$ cat src/rtl/vga_sync_rx.sv
// vga_sync_rx: VGA timing receiver; recovers pixel coordinates, checks line/frame timing, reports lock.
// Optional macro VGA_RX_CRC_EN adds a CRC-16-CCITT of each frame's visible pixels on frame_crc.
module vga_sync_rx #(
    parameter int H_VISIBLE   = 640,
    parameter int H_FRONT     = 16,
    parameter int H_SYNC      = 96,
    parameter int H_BACK      = 48,
    parameter int V_VISIBLE   = 480,
    parameter int V_FRONT     = 10,
    parameter int V_SYNC      = 2,
    parameter int V_BACK      = 33,
    parameter bit SYNC_ACT    = 1'b0,
    parameter int LOCK_FRAMES = 2
) (
    input  logic        clock,
    input  logic        reset,
    input  logic        ena,
    input  logic        hsync,
    input  logic        vsync,
    input  logic [1:0]  r,
    input  logic [1:0]  g,
    input  logic [1:0]  b,
    output logic [9:0]  x,
    output logic [9:0]  y,
    output logic [5:0]  rgb,
    output logic        pix_valid,
    output logic        frame_start,
    output logic        locked,
    output logic        timing_err,
    output logic [15:0] frame_crc
);
    localparam int H_TOTAL = H_VISIBLE + H_FRONT + H_SYNC + H_BACK;
    localparam int V_TOTAL = V_VISIBLE + V_FRONT + V_SYNC + V_BACK;
    localparam logic [10:0] H_LAST      = 11'(H_TOTAL - 1);
    localparam logic [10:0] H_SYNC_LAST = 11'(H_SYNC - 1);
    localparam logic [10:0] H_START     = 11'(H_SYNC + H_BACK);
    localparam logic [10:0] H_END       = 11'(H_SYNC + H_BACK + H_VISIBLE);
    localparam logic [9:0]  V_LAST      = 10'(V_TOTAL - 1);
    localparam logic [9:0]  V_START     = 10'(V_SYNC + V_BACK);
    localparam logic [9:0]  V_END       = 10'(V_SYNC + V_BACK + V_VISIBLE);
    localparam logic [2:0]  LOCK_N      = 3'(LOCK_FRAMES);

    typedef enum logic [1:0] {SEARCH, ACQUIRE, LOCKED} state_t;

    state_t      state_q, state_d;
    logic [10:0] hcnt_q, hcnt_d;
    logic [9:0]  vcnt_q, vcnt_d;
    logic        hs_act_q, hs_act_d, vs_act_q, vs_act_d, vs_line_q, vs_line_d;
    logic [2:0]  count_q, count_d;
    logic [9:0]  x_q, x_d, y_q, y_d;
    logic [5:0]  rgb_q, rgb_d;
    logic        pix_valid_q, pix_valid_d, frame_start_q, frame_start_d;
    logic        timing_err_q, timing_err_d;
    logic        hs_now, vs_now, hs_lead, hs_trail, vs_lead, visible, timeout, err;

    // Edge detection runs on the sync activity level, so SYNC_ACT only matters here.
    always_comb begin
        hs_now    = (hsync == SYNC_ACT);
        vs_now    = (vsync == SYNC_ACT);
        hs_lead   = ena && hs_now && !hs_act_q;
        hs_trail  = ena && !hs_now && hs_act_q;
        vs_lead   = ena && vs_now && !vs_act_q;
        hs_act_d  = ena ? hs_now : hs_act_q;
        vs_act_d  = ena ? vs_now : vs_act_q;
        hcnt_d    = hcnt_q;
        vcnt_d    = vcnt_q;
        vs_line_d = vs_line_q;
        if (ena) begin
            if (hs_lead)
                hcnt_d = '0;
            else if (hcnt_q != 11'h7FF)
                hcnt_d = hcnt_q + 11'd1;
        end
        if (hs_lead) begin
            vs_line_d = vs_now;
            if (vs_now && !vs_line_q)
                vcnt_d = '0;
            else if (vcnt_q != 10'h3FF)
                vcnt_d = vcnt_q + 10'd1;
        end
    end

    // Timeouts are checked in every state; an error always beats a same-cycle lock step.
    always_comb begin
        timeout = ena && ((hcnt_d == 11'h7FF && hcnt_q != 11'h7FF) ||
                          (vcnt_d == 10'h3FF && vcnt_q != 10'h3FF));
        err = timeout;
        if (state_q != SEARCH) begin
            if (hs_lead && hcnt_q != H_LAST)
                err = 1'b1;
            if (hs_trail && hcnt_q != H_SYNC_LAST)
                err = 1'b1;
            if (vs_lead && vcnt_q != V_LAST)
                err = 1'b1;
        end
        visible = ena && hcnt_d >= H_START && hcnt_d < H_END &&
                  vcnt_d >= V_START && vcnt_d < V_END;
        state_d = state_q;
        count_d = count_q;
        if (err) begin
            state_d = SEARCH;
            count_d = '0;
        end else if (vs_lead) begin
            case (state_q)
                SEARCH: begin
                    state_d = ACQUIRE;
                    count_d = '0;
                end
                ACQUIRE: begin
                    count_d = count_q + 3'd1;
                    if (count_q + 3'd1 == LOCK_N)
                        state_d = LOCKED;
                end
                default: ;
            endcase
        end
        x_d   = x_q;
        y_d   = y_q;
        rgb_d = rgb_q;
        if (visible) begin
            x_d   = 10'(hcnt_d - H_START);
            y_d   = vcnt_d - V_START;
            rgb_d = {r, g, b};
        end
        pix_valid_d   = visible && state_q == LOCKED && !err;
        frame_start_d = vs_lead;
        timing_err_d  = err;
    end

    always_ff @(posedge clock) begin
        if (reset) begin
            state_q       <= SEARCH;
            hcnt_q        <= '0;
            vcnt_q        <= '0;
            hs_act_q      <= 1'b0;
            vs_act_q      <= 1'b0;
            vs_line_q     <= 1'b0;
            count_q       <= '0;
            x_q           <= '0;
            y_q           <= '0;
            rgb_q         <= '0;
            pix_valid_q   <= 1'b0;
            frame_start_q <= 1'b0;
            timing_err_q  <= 1'b0;
        end else begin
            state_q       <= state_d;
            hcnt_q        <= hcnt_d;
            vcnt_q        <= vcnt_d;
            hs_act_q      <= hs_act_d;
            vs_act_q      <= vs_act_d;
            vs_line_q     <= vs_line_d;
            count_q       <= count_d;
            x_q           <= x_d;
            y_q           <= y_d;
            rgb_q         <= rgb_d;
            pix_valid_q   <= pix_valid_d;
            frame_start_q <= frame_start_d;
            timing_err_q  <= timing_err_d;
        end
    end

    assign x           = x_q;
    assign y           = y_q;
    assign rgb         = rgb_q;
    assign pix_valid   = pix_valid_q;
    assign frame_start = frame_start_q;
    assign timing_err  = timing_err_q;
    assign locked      = (state_q == LOCKED);

`ifdef VGA_RX_CRC_EN
    logic [15:0] crc_acc_q, crc_acc_d, frame_crc_q, frame_crc_d;

    function automatic logic [15:0] crc_step(input logic [15:0] crc_in, input logic [5:0] data);
        logic [15:0] c;
        c = crc_in;
        for (int i = 5; i >= 0; i--) begin
            if (c[15] ^ data[i])
                c = {c[14:0], 1'b0} ^ 16'h1021;
            else
                c = {c[14:0], 1'b0};
        end
        return c;
    endfunction

    // Accumulates regardless of lock so the CRC also reflects frames seen while acquiring.
    always_comb begin
        crc_acc_d   = crc_acc_q;
        frame_crc_d = frame_crc_q;
        if (vs_lead) begin
            frame_crc_d = crc_acc_q;
            crc_acc_d   = 16'hFFFF;
        end else if (visible) begin
            crc_acc_d = crc_step(crc_acc_q, {r, g, b});
        end
    end

    always_ff @(posedge clock) begin
        if (reset) begin
            crc_acc_q   <= 16'hFFFF;
            frame_crc_q <= '0;
        end else begin
            crc_acc_q   <= crc_acc_d;
            frame_crc_q <= frame_crc_d;
        end
    end

    assign frame_crc = frame_crc_q;
`else
    assign frame_crc = 16'h0000;
`endif
endmodule

$ cat config.mk
export PLATFORM = ihp-sg13g2
export DESIGN_NAME = vga_sync_rx
export DESIGN_NICKNAME = d
export VERILOG_FILES = /design/src/rtl/vga_sync_rx.sv
export SDC_FILE = /design/constraint.sdc
export NUM_CORES = 1
export LEC_CHECK = 0
export BUFFER_PORTS_ARGS = -buffer_cell sg13g2_buf_1
export CAP_MARGIN = 40
export CORE_MARGIN = 18
export CORE_UTILIZATION = 59
export DETAILED_ROUTE_END_ITERATION = 12
export PLACE_DENSITY = 0.82
export RECOVER_POWER = 100
export SYNTH_ARGS = -nofsm -noshare
export SYNTH_HDL_FRONTEND = slang
export SYNTH_SLANG_ARGS = --single-unit
$ cat constraint.sdc
create_clock -name clock -period 2.4 [get_ports clock]
set_input_delay 0.12 -clock clock [delete_from_list [all_inputs] [get_ports clock]]
set_output_delay 0.12 -clock clock [all_outputs]
set_load 0.05 [all_outputs]
$ cat ihp-sg13g2_excerpts/config.mk
# Some lines of ihp-sg13g2/config.mk
# The design's config.mk overrides what is set with ?=.
export DONT_USE_CELLS += \
sg13g2_lgcp_1 \
sg13g2_sighold \
sg13g2_slgcp_1 \
sg13g2_dfrbp_2
export CORE_MARGIN ?= 17.5
export PLACE_DENSITY ?= 0.65
export MIN_ROUTING_LAYER    ?= Metal2
export MAX_ROUTING_LAYER    ?= Metal5
$ cat ihp-sg13g2_excerpts/tech.lef
# Some lines of ihp-sg13g2/lef/sg13g2_tech.lef
LAYER Metal2
  TYPE ROUTING ;
  DIRECTION VERTICAL ;
  PITCH 0.48 ;
  WIDTH 0.20 ;
END Metal2
LAYER Metal3
  TYPE ROUTING ;
  DIRECTION HORIZONTAL ;
  PITCH 0.42 ;
  WIDTH 0.20 ;
END Metal3
LAYER Metal4
  TYPE ROUTING ;
  DIRECTION VERTICAL ;
  PITCH 0.48 ;
  WIDTH 0.20 ;
END Metal4
LAYER Metal5
  TYPE ROUTING ;
  DIRECTION HORIZONTAL ;
  PITCH 0.42 ;
  WIDTH 0.20 ;
END Metal5
# Some lines of ihp-sg13g2/lef/sg13g2_stdcell.lef
SITE CoreSite
  CLASS CORE ;
  SIZE 0.48 BY 3.78 ;
END CoreSite
$ cat ihp-sg13g2_excerpts/setRC.tcl
# Some lines of ihp-sg13g2/setRC.tcl
# kohm/um and pF/um, for estimates until the routed wires are extracted.
set_layer_rc -layer Metal2 -resistance 2.53519E-03 -capacitance 1.69121E-04
set_layer_rc -layer Metal3 -resistance 1.54329E-03 -capacitance 1.82832E-04
set_layer_rc -layer Metal4 -resistance 6.31424E-04 -capacitance 1.66454E-04
set_layer_rc -layer Metal5 -resistance 6.84051E-04 -capacitance 8.57431E-05
set_wire_rc -signal -resistance 2.07259E-03 -capacitance 1.73072E-04
set_wire_rc -clock -resistance 2.48603E-03 -capacitance 1.44812E-04
$ cat ihp-sg13g2_excerpts/cells.lib
/* Parts of the Liberty data used for synthesis and timing (excerpt, values as in the source). It
   holds, for a selection of cell families, the type with the most total area after synthesis. Some
   cells of the worst setup path after synthesis are included. Delay tables are given for some arcs
   of that path. Where several tables fit an arc's edges, the slowest sets its delay; tables that
   set no delay on this path are left out. Other cells, attributes and tables are omitted. */
/* ihp-sg13g2/lib/sg13g2_stdcell_typ_1p20V_25C.lib */
library (sg13g2_stdcell_typ_1p20V_25C) {
  delay_model : table_lookup;
  capacitive_load_unit (1,pf);
  leakage_power_unit : "1pW";
  time_unit : "1ns";
  voltage_unit : "1V";
  input_threshold_pct_fall : 50;
  input_threshold_pct_rise : 50;
  nom_temperature : 25;
  nom_voltage : 1.2;
  output_threshold_pct_fall : 50;
  output_threshold_pct_rise : 50;
  slew_lower_threshold_pct_fall : 20;
  slew_lower_threshold_pct_rise : 20;
  slew_upper_threshold_pct_fall : 80;
  slew_upper_threshold_pct_rise : 80;
  operating_conditions (sg13g2_stdcell_typ_1p20V_25C) {
    process : 1;
    temperature : 25;
    voltage : 1.2;
  }
  lu_table_template (TIMING_DELAY_7x7ds1) {
    variable_1 : input_net_transition;
    variable_2 : total_output_net_capacitance;
  }
  cell (sg13g2_a21oi_1) {
    area : 9.072;
    cell_leakage_power : 114.477;
    pin (Y) {
      direction : "output";
      function : "!((A1*A2)+B1)";
    }
    pin (A1) {
      direction : "input";
      capacitance : 0.00301392;
    }
    pin (A2) {
      direction : "input";
      capacitance : 0.00304949;
    }
    pin (B1) {
      direction : "input";
      capacitance : 0.00287829;
    }
  }
  cell (sg13g2_a221oi_1) {
    area : 14.5152;
    pin (Y) {
      direction : "output";
      function : "!((A1*A2)+(B1*B2)+C1)";
      timing () {
        related_pin : "A2";
        timing_sense : negative_unate;
        timing_type : combinational;
        when : "(A1 * B1 * !B2 * !C1)";
        cell_rise (TIMING_DELAY_7x7ds1) {
          index_1 ("0.0186, 0.0966, 0.174, 0.3294, 0.6408, 1.263, 2.5074");
          index_2 ("0.001, 0.0234, 0.039, 0.0648, 0.108, 0.18, 0.3");
          values ( \
            "0.118621, 0.318279, 0.455509, 0.682144, 1.06126, 1.69295, 2.74547", \
            "0.148888, 0.349803, 0.48724, 0.714417, 1.09371, 1.72585, 2.77782", \
            "0.16945, 0.373222, 0.510878, 0.738071, 1.11769, 1.74922, 2.80309", \
            "0.200227, 0.415539, 0.554807, 0.782205, 1.16219, 1.79458, 2.84683", \
            "0.241427, 0.486626, 0.633852, 0.867223, 1.24912, 1.88153, 2.93511", \
            "0.2868, 0.592015, 0.759565, 1.01333, 1.41199, 2.05194, 3.10514", \
            "0.339234, 0.742133, 0.949066, 1.24206, 1.68704, 2.36914, 3.44898" \
          );
        }
      }
    }
    pin (A1) {
      direction : "input";
      capacitance : 0.00296655;
    }
    pin (A2) {
      direction : "input";
      capacitance : 0.00300247;
    }
    pin (B1) {
      direction : "input";
      capacitance : 0.00292453;
    }
    pin (B2) {
      direction : "input";
      capacitance : 0.00302059;
    }
    pin (C1) {
      direction : "input";
      capacitance : 0.0028559;
    }
  }
  cell (sg13g2_buf_8) {
    area : 23.5872;
    cell_leakage_power : 692.69;
    pin (X) {
      direction : "output";
      function : "A";
    }
    pin (A) {
      direction : "input";
      capacitance : 0.00856578;
    }
  }
  cell (sg13g2_dfrbpq_1) {
    area : 48.9888;
    cell_leakage_power : 510.516;
    pin (Q) {
      direction : "output";
      function : "IQ";
      timing () {
        related_pin : "CLK";
        timing_sense : non_unate;
        timing_type : rising_edge;
        cell_rise (TIMING_DELAY_7x7ds1) {
          index_1 ("0.0186, 0.0966, 0.174, 0.3294, 0.6408, 1.263, 2.5074");
          index_2 ("0.001, 0.0234, 0.039, 0.0648, 0.108, 0.18, 0.3");
          values ( \
            "0.156312, 0.221556, 0.264872, 0.336742, 0.456284, 0.655461, 0.98727", \
            "0.193883, 0.259702, 0.303134, 0.374646, 0.494267, 0.693571, 1.02603", \
            "0.219552, 0.28525, 0.328671, 0.400172, 0.519756, 0.718981, 1.05283", \
            "0.258003, 0.323679, 0.367198, 0.438686, 0.558207, 0.75734, 1.0894", \
            "0.313349, 0.378983, 0.422406, 0.494019, 0.613563, 0.812697, 1.14462", \
            "0.389671, 0.455303, 0.498808, 0.570266, 0.689911, 0.889149, 1.22102", \
            "0.492522, 0.55849, 0.601935, 0.673454, 0.793027, 0.992345, 1.32417" \
          );
        }
      }
    }
    pin (CLK) {
      direction : "input";
      capacitance : 0.00276968;
    }
    pin (D) {
      direction : "input";
      capacitance : 0.00141962;
    }
    pin (RESET_B) {
      direction : "input";
      capacitance : 0.00508666;
    }
    ff (IQ,IQN) {
      clear : "RESET_B'";
      clocked_on : "CLK";
      next_state : "D";
    }
  }
  cell (sg13g2_nand3_1) {
    area : 9.072;
    cell_leakage_power : 87.1848;
    pin (Y) {
      direction : "output";
      function : "!(A*B*C)";
    }
    pin (A) {
      direction : "input";
      capacitance : 0.00287977;
    }
    pin (B) {
      direction : "input";
      capacitance : 0.00300949;
    }
    pin (C) {
      direction : "input";
      capacitance : 0.00297917;
    }
  }
  cell (sg13g2_o21ai_1) {
    area : 9.072;
    cell_leakage_power : 126.64;
    pin (Y) {
      direction : "output";
      function : "!((A1+A2)*B1)";
    }
    pin (A1) {
      direction : "input";
      capacitance : 0.00337155;
    }
    pin (A2) {
      direction : "input";
      capacitance : 0.0033406;
    }
    pin (B1) {
      direction : "input";
      capacitance : 0.00320963;
    }
  }
}
==> Use of the excerpt's cells after synthesis <==
{ "synth_cells_by_type": {"columns": ["lib_cell", "n", "total_area_um2"], "rows": [
  ["dfrbpq_1", 58, 2841.4],
  ["o21ai_1", 45, 408.2],
  ["a21oi_1", 42, 381.0],
  ["nand3_1", 33, 299.4],
  ["buf_8", 12, 283.0],
  ["a221oi_1", 12, 174.2],
  ["types not in the excerpt (29)", 285, 2741.3],
  ["all cells", 487, 7128.5]
]} }

==> Cell delays on the worst setup path before layout <==
OpenSTA, ideal clock, no wires.
{ "synth_path_start": {"kind": "register to register", "launch_clk_at_ns": 0.0000} }
{ "synth_path_arcs": {"columns": ["lib_cell", "arc", "edge_in_out", "input_transition_ns", "fanout", "output_load_pF", "arc_delay_ns", "t_out_ns"], "rows": [
  ["dfrbpq_1", "CLK to Q", "rise to rise", 0.0000, 1, 0.0087, 0.1698, 0.1698],
  ["buf_8", "A to X", "rise to rise", 0.0467, 7, 0.0193, 0.0767, 0.2465],
  ["and4_1", "C to X", "rise to rise", 0.0245, 1, 0.0087, 0.1664, 0.4129],
  ["buf_8", "A to X", "rise to rise", 0.0609, 7, 0.0211, 0.0843, 0.4972],
  ["nand3_1", "B to Y", "rise to fall", 0.0260, 3, 0.0110, 0.1166, 0.6138],
  ["a221oi_1", "A2 to Y", "fall to rise", 0.1185, 3, 0.0091, 0.2280, 0.8418],
  ["nor2_1", "A to Y", "rise to fall", 0.1840, 1, 0.0030, 0.0760, 0.9178],
  ["a221oi_1", "B2 to Y", "fall to rise", 0.0499, 3, 0.0112, 0.2100, 1.1279],
  ["nor2_2", "A to Y", "rise to fall", 0.2078, 6, 0.0197, 0.1186, 1.2464],
  ["nand2_2", "A to Y", "fall to rise", 0.0803, 4, 0.0240, 0.0779, 1.3244],
  ["buf_8", "A to X", "rise to rise", 0.0678, 10, 0.0431, 0.0964, 1.4207],
  ["mux2_1", "S to X", "rise to fall", 0.0367, 1, 0.0014, 0.1476, 1.5684]
]} }
{ "synth_path_end": {"arrival_time_ns": 1.5684, "required_ns": 2.2782, "slack_ns": 0.7098} }

==> run_results.csv <==
group,metric,value,unit
timing,timing.hold.ws,0.0384,ns
clock_tree,cts.path.max_buffers,2,
logic_synthesis,yosys.area_share.simple,27.9,%
power,total_power,2.25,mW
route,post_drt_wl_per_cell,24.5,um
clock_tree,post-cts-setup-buffers,0,
floorplan,fp.dieW,146,um
logic_synthesis,avgSynthCellArea,14.6,sq um
grt,grt-ovfl-total,0,
timing,fmax,461,MHz
timing,rsz0062_at_grt,"no",
clock_tree,cts_buffers,17,
timing,fanout_violations,1,
logic_synthesis,synthCells,487,
grt,grt_pass1_wl,23700,um
clock_tree,clk-insertion-delay-late,0.33,ns
floorplan,io-pin-count,57,
timing,skew,0.00291,ns
route,wl,14700,um
min_path,hold_path_class,"in -> reg",
setup_path,r2r-end,"x[2]",
logic_synthesis,yosysTopAreaCellShare,39.9,%
placement,post-dp-hpwl,11300,um
grt,grt_max_degree,17,
timing,finalCritPeriodShare,90.4,%
setup_path,required,2.61,ns
grt,grt_pass1_vias,3676,
power,total_leakage_power,263,nW
job,maxCapViolCount,0,
setup_path,ff2ff_path_depth,10,
outcome,failed_checks,"fanout limit",
power,ir_drop,3.01,mV
timing,hold_violations,0,
final_layout,drive_gt1_share,3.99,%
clock_tree,clk_pin_slew,0.03,ns
outcome,status,"finished with violations",
final_layout,area_growth,12.3,%
route,dr.pass1.iters,5,
logic_synthesis,synth_xor_area_share,1.22,%
setup_path,cp-endpoint,"x[2]",
timing,maxSlewHeadroom,85.3,%
clock_tree,clock-sinks,58,
logic_synthesis,synth_compound_area_share,16.0,%
final_layout,nets,608,
floorplan,fp-row-count,28,
final_layout,utilization,69.1,%
logic_synthesis,synth_flop_cell,"dfrbpq_1",
floorplan,dieArea,0.0213,sq mm
floorplan,core-area,0.0116,sq mm
power,powerDensity,281,mW/mm^2
setup_path,cp-end-kind,"flip-flop",
logic_synthesis,ys_warn_count,1,
timing,slew_viol_final,0,
timing,worst_pin_slew,0.369,ns
grt,grt_util_all_layers,9.70,%
placement,io_buffers,40,
placement,place.gp.congestion,0.513,
floorplan,die_y,146,um
clock_tree,cts_max_level,4,
clock_tree,hold_buffers,6,
logic_synthesis,synth_mux_area_share,3.31,%
logic_synthesis,synth_seq_area_share,39.9,%
logic_synthesis,ys_ff_latch,58,
clock_tree,root_buffer,"buf_4",
floorplan,start_util,61.5,%
logic_synthesis,yosys.cell_types.count,35,
setup_path,start_kind,"flip-flop",
setup_path,worstPathArrival,2.38,ns
final_layout,stdcell_count,601,
logic_synthesis,synth_comb_area_leader,"simple AND/OR/NAND/NOR gates",
clock_tree,cts_tree,"done",
clock_tree,post_cts_resized,0,
grt,antenna_found_initial,0,
route,dr_total_vias,3858,
route,drt_iter0_drc,425,
timing,setup_violations,0,
setup_path,reg2reg_slack,0.23,ns
final_layout,final_common_cell,"buf_1",
timing,fin_setup_tns,0,ns
setup_path,startpoint,"vcnt_q[0]",
logic_synthesis,synth.area.top_cells,"dfrbpq_1 40%, o21ai_1 5.7%, a21oi_1 5.3%",
route,postRouteAntennaNets,0,
final_layout,layout_common_cells,"79 x buf_1, 58 x dfrbpq_1, 58 x tiehi",
route,drt-vias-per-instance,6.42,
route,route.detailed.drc,0,
timing,period_minus_slack,2.17,ns
floorplan,n_tap_cell,0,
setup_path,path_class,"reg -> reg",
setup_path,regToRegStartpoint,"vcnt_q[0]",
logic_synthesis,netlist_area,0.00713,sq mm
setup_path,critPathMaxFanout,8,
placement,dp.cells,572,
logic_synthesis,yosysTopAreaCell,"dfrbpq_1",
final_layout,diodes,0,
layout make-up:
cell class,count,area [sq um]
multi-input combinational,345,3440
fill,561,3580
timing repair buffer,86,680
sequential,58,2840
tie,74,537
clock inverter,6,32.7
clock buffer,17,392
inverter,15,81.6
kinds of logic after synthesis:
logic type | count (synthesis)
xor+xnor | 6
other cells | 2
flops | 58
simple gates | 212
mux | 13
compound gates | 114
buf+inv | 82
how the worst min path moves through the flow:
stage | startpoint | end | slack (ns) | cells past startpoint
2_1_floorplan | b[0] | rgb[0] | 0.23 | 2
3_3_place_gp | y[9] | y[9] | 0.27 | 1
3_5_place_dp | y[9] | y[9] | 0.27 | 1
4_1_cts | vsync | vs_line_q | 0.02 | 4
5_1_grt | vsync | vs_line_q | 0.03 | 4
6_report | vsync | vs_line_q | 0.04 | 4
sequential cells by signal, indices dropped and copies added, names as in the netlist:
name / cells
vs_act_q: 1
hs_act_q: 1
y: 10
pix_valid: 1
hcnt_q: 11
vcnt_q: 10
timing_err: 1
count_q: 3
x: 10
frame_start: 1
rgb: 6
vs_line_q: 1
state_q: 2
per-stage QoR:
step	cell area [sq um]	worst slack, ns
3_3_place_gp	7500	0.383
2_1_floorplan	7650	0.710
4_1_cts	8020	0.266
5_1_grt	8000	0.0310
6_report	8000	0.230
3_5_place_dp	7500	0.304
worst max-delay path, cell delays in order, from the launching register on:
cell      delay (ns)
dfrbpq_1        0.23
buf_1           0.17
nand3_1         0.14
nor3_1          0.22
a221oi_1        0.21
a221oi_1        0.20
nand4_1         0.19
nand3_1         0.09
nand2_1         0.25
buf_2           0.20
mux2_1          0.16
power by group:
| group | total, mW | internal, mW | switching (mW) |
|---|---|---|---|
| sequential | 1.32 | 1.32 | 0.00518 |
| combinational | 0.126 | 0.0302 | 0.0953 |
| clock | 0.799 | 0.508 | 0.290 |
| total | 2.25 | 1.86 | 0.390 |
layer usage:
layer   global-route usage [%]  wire length [um]  share of wire, %
Metal3                    13.8              6060                41
Metal2                    26.3              7660                52
Metal4                   0.327               967               6.6
Metal5                       0                10             0.068
synth_stat cells (all sizes together) (5+ instances only):
| cell type | count |
|---|---|
| and4 | 7 |
| xnor2 | 5 |
| a221oi | 12 |
| buf | 67 |
| nand3 | 33 |
| nor3 | 22 |
| and2 | 16 |
| nand4 | 15 |
| dfrbpq | 58 |
| a21oi | 43 |
| nor4 | 5 |
| a21o | 7 |
| nand3b | 7 |
| o21ai | 45 |
| a22oi | 7 |
| nand2 | 24 |
| inv | 15 |
| nor2b | 19 |
| mux2 | 13 |
| nand2b | 10 |
| nor2 | 37 |
| and3 | 7 |
| or2 | 8 |
Power figures use the tool's default switching activity.
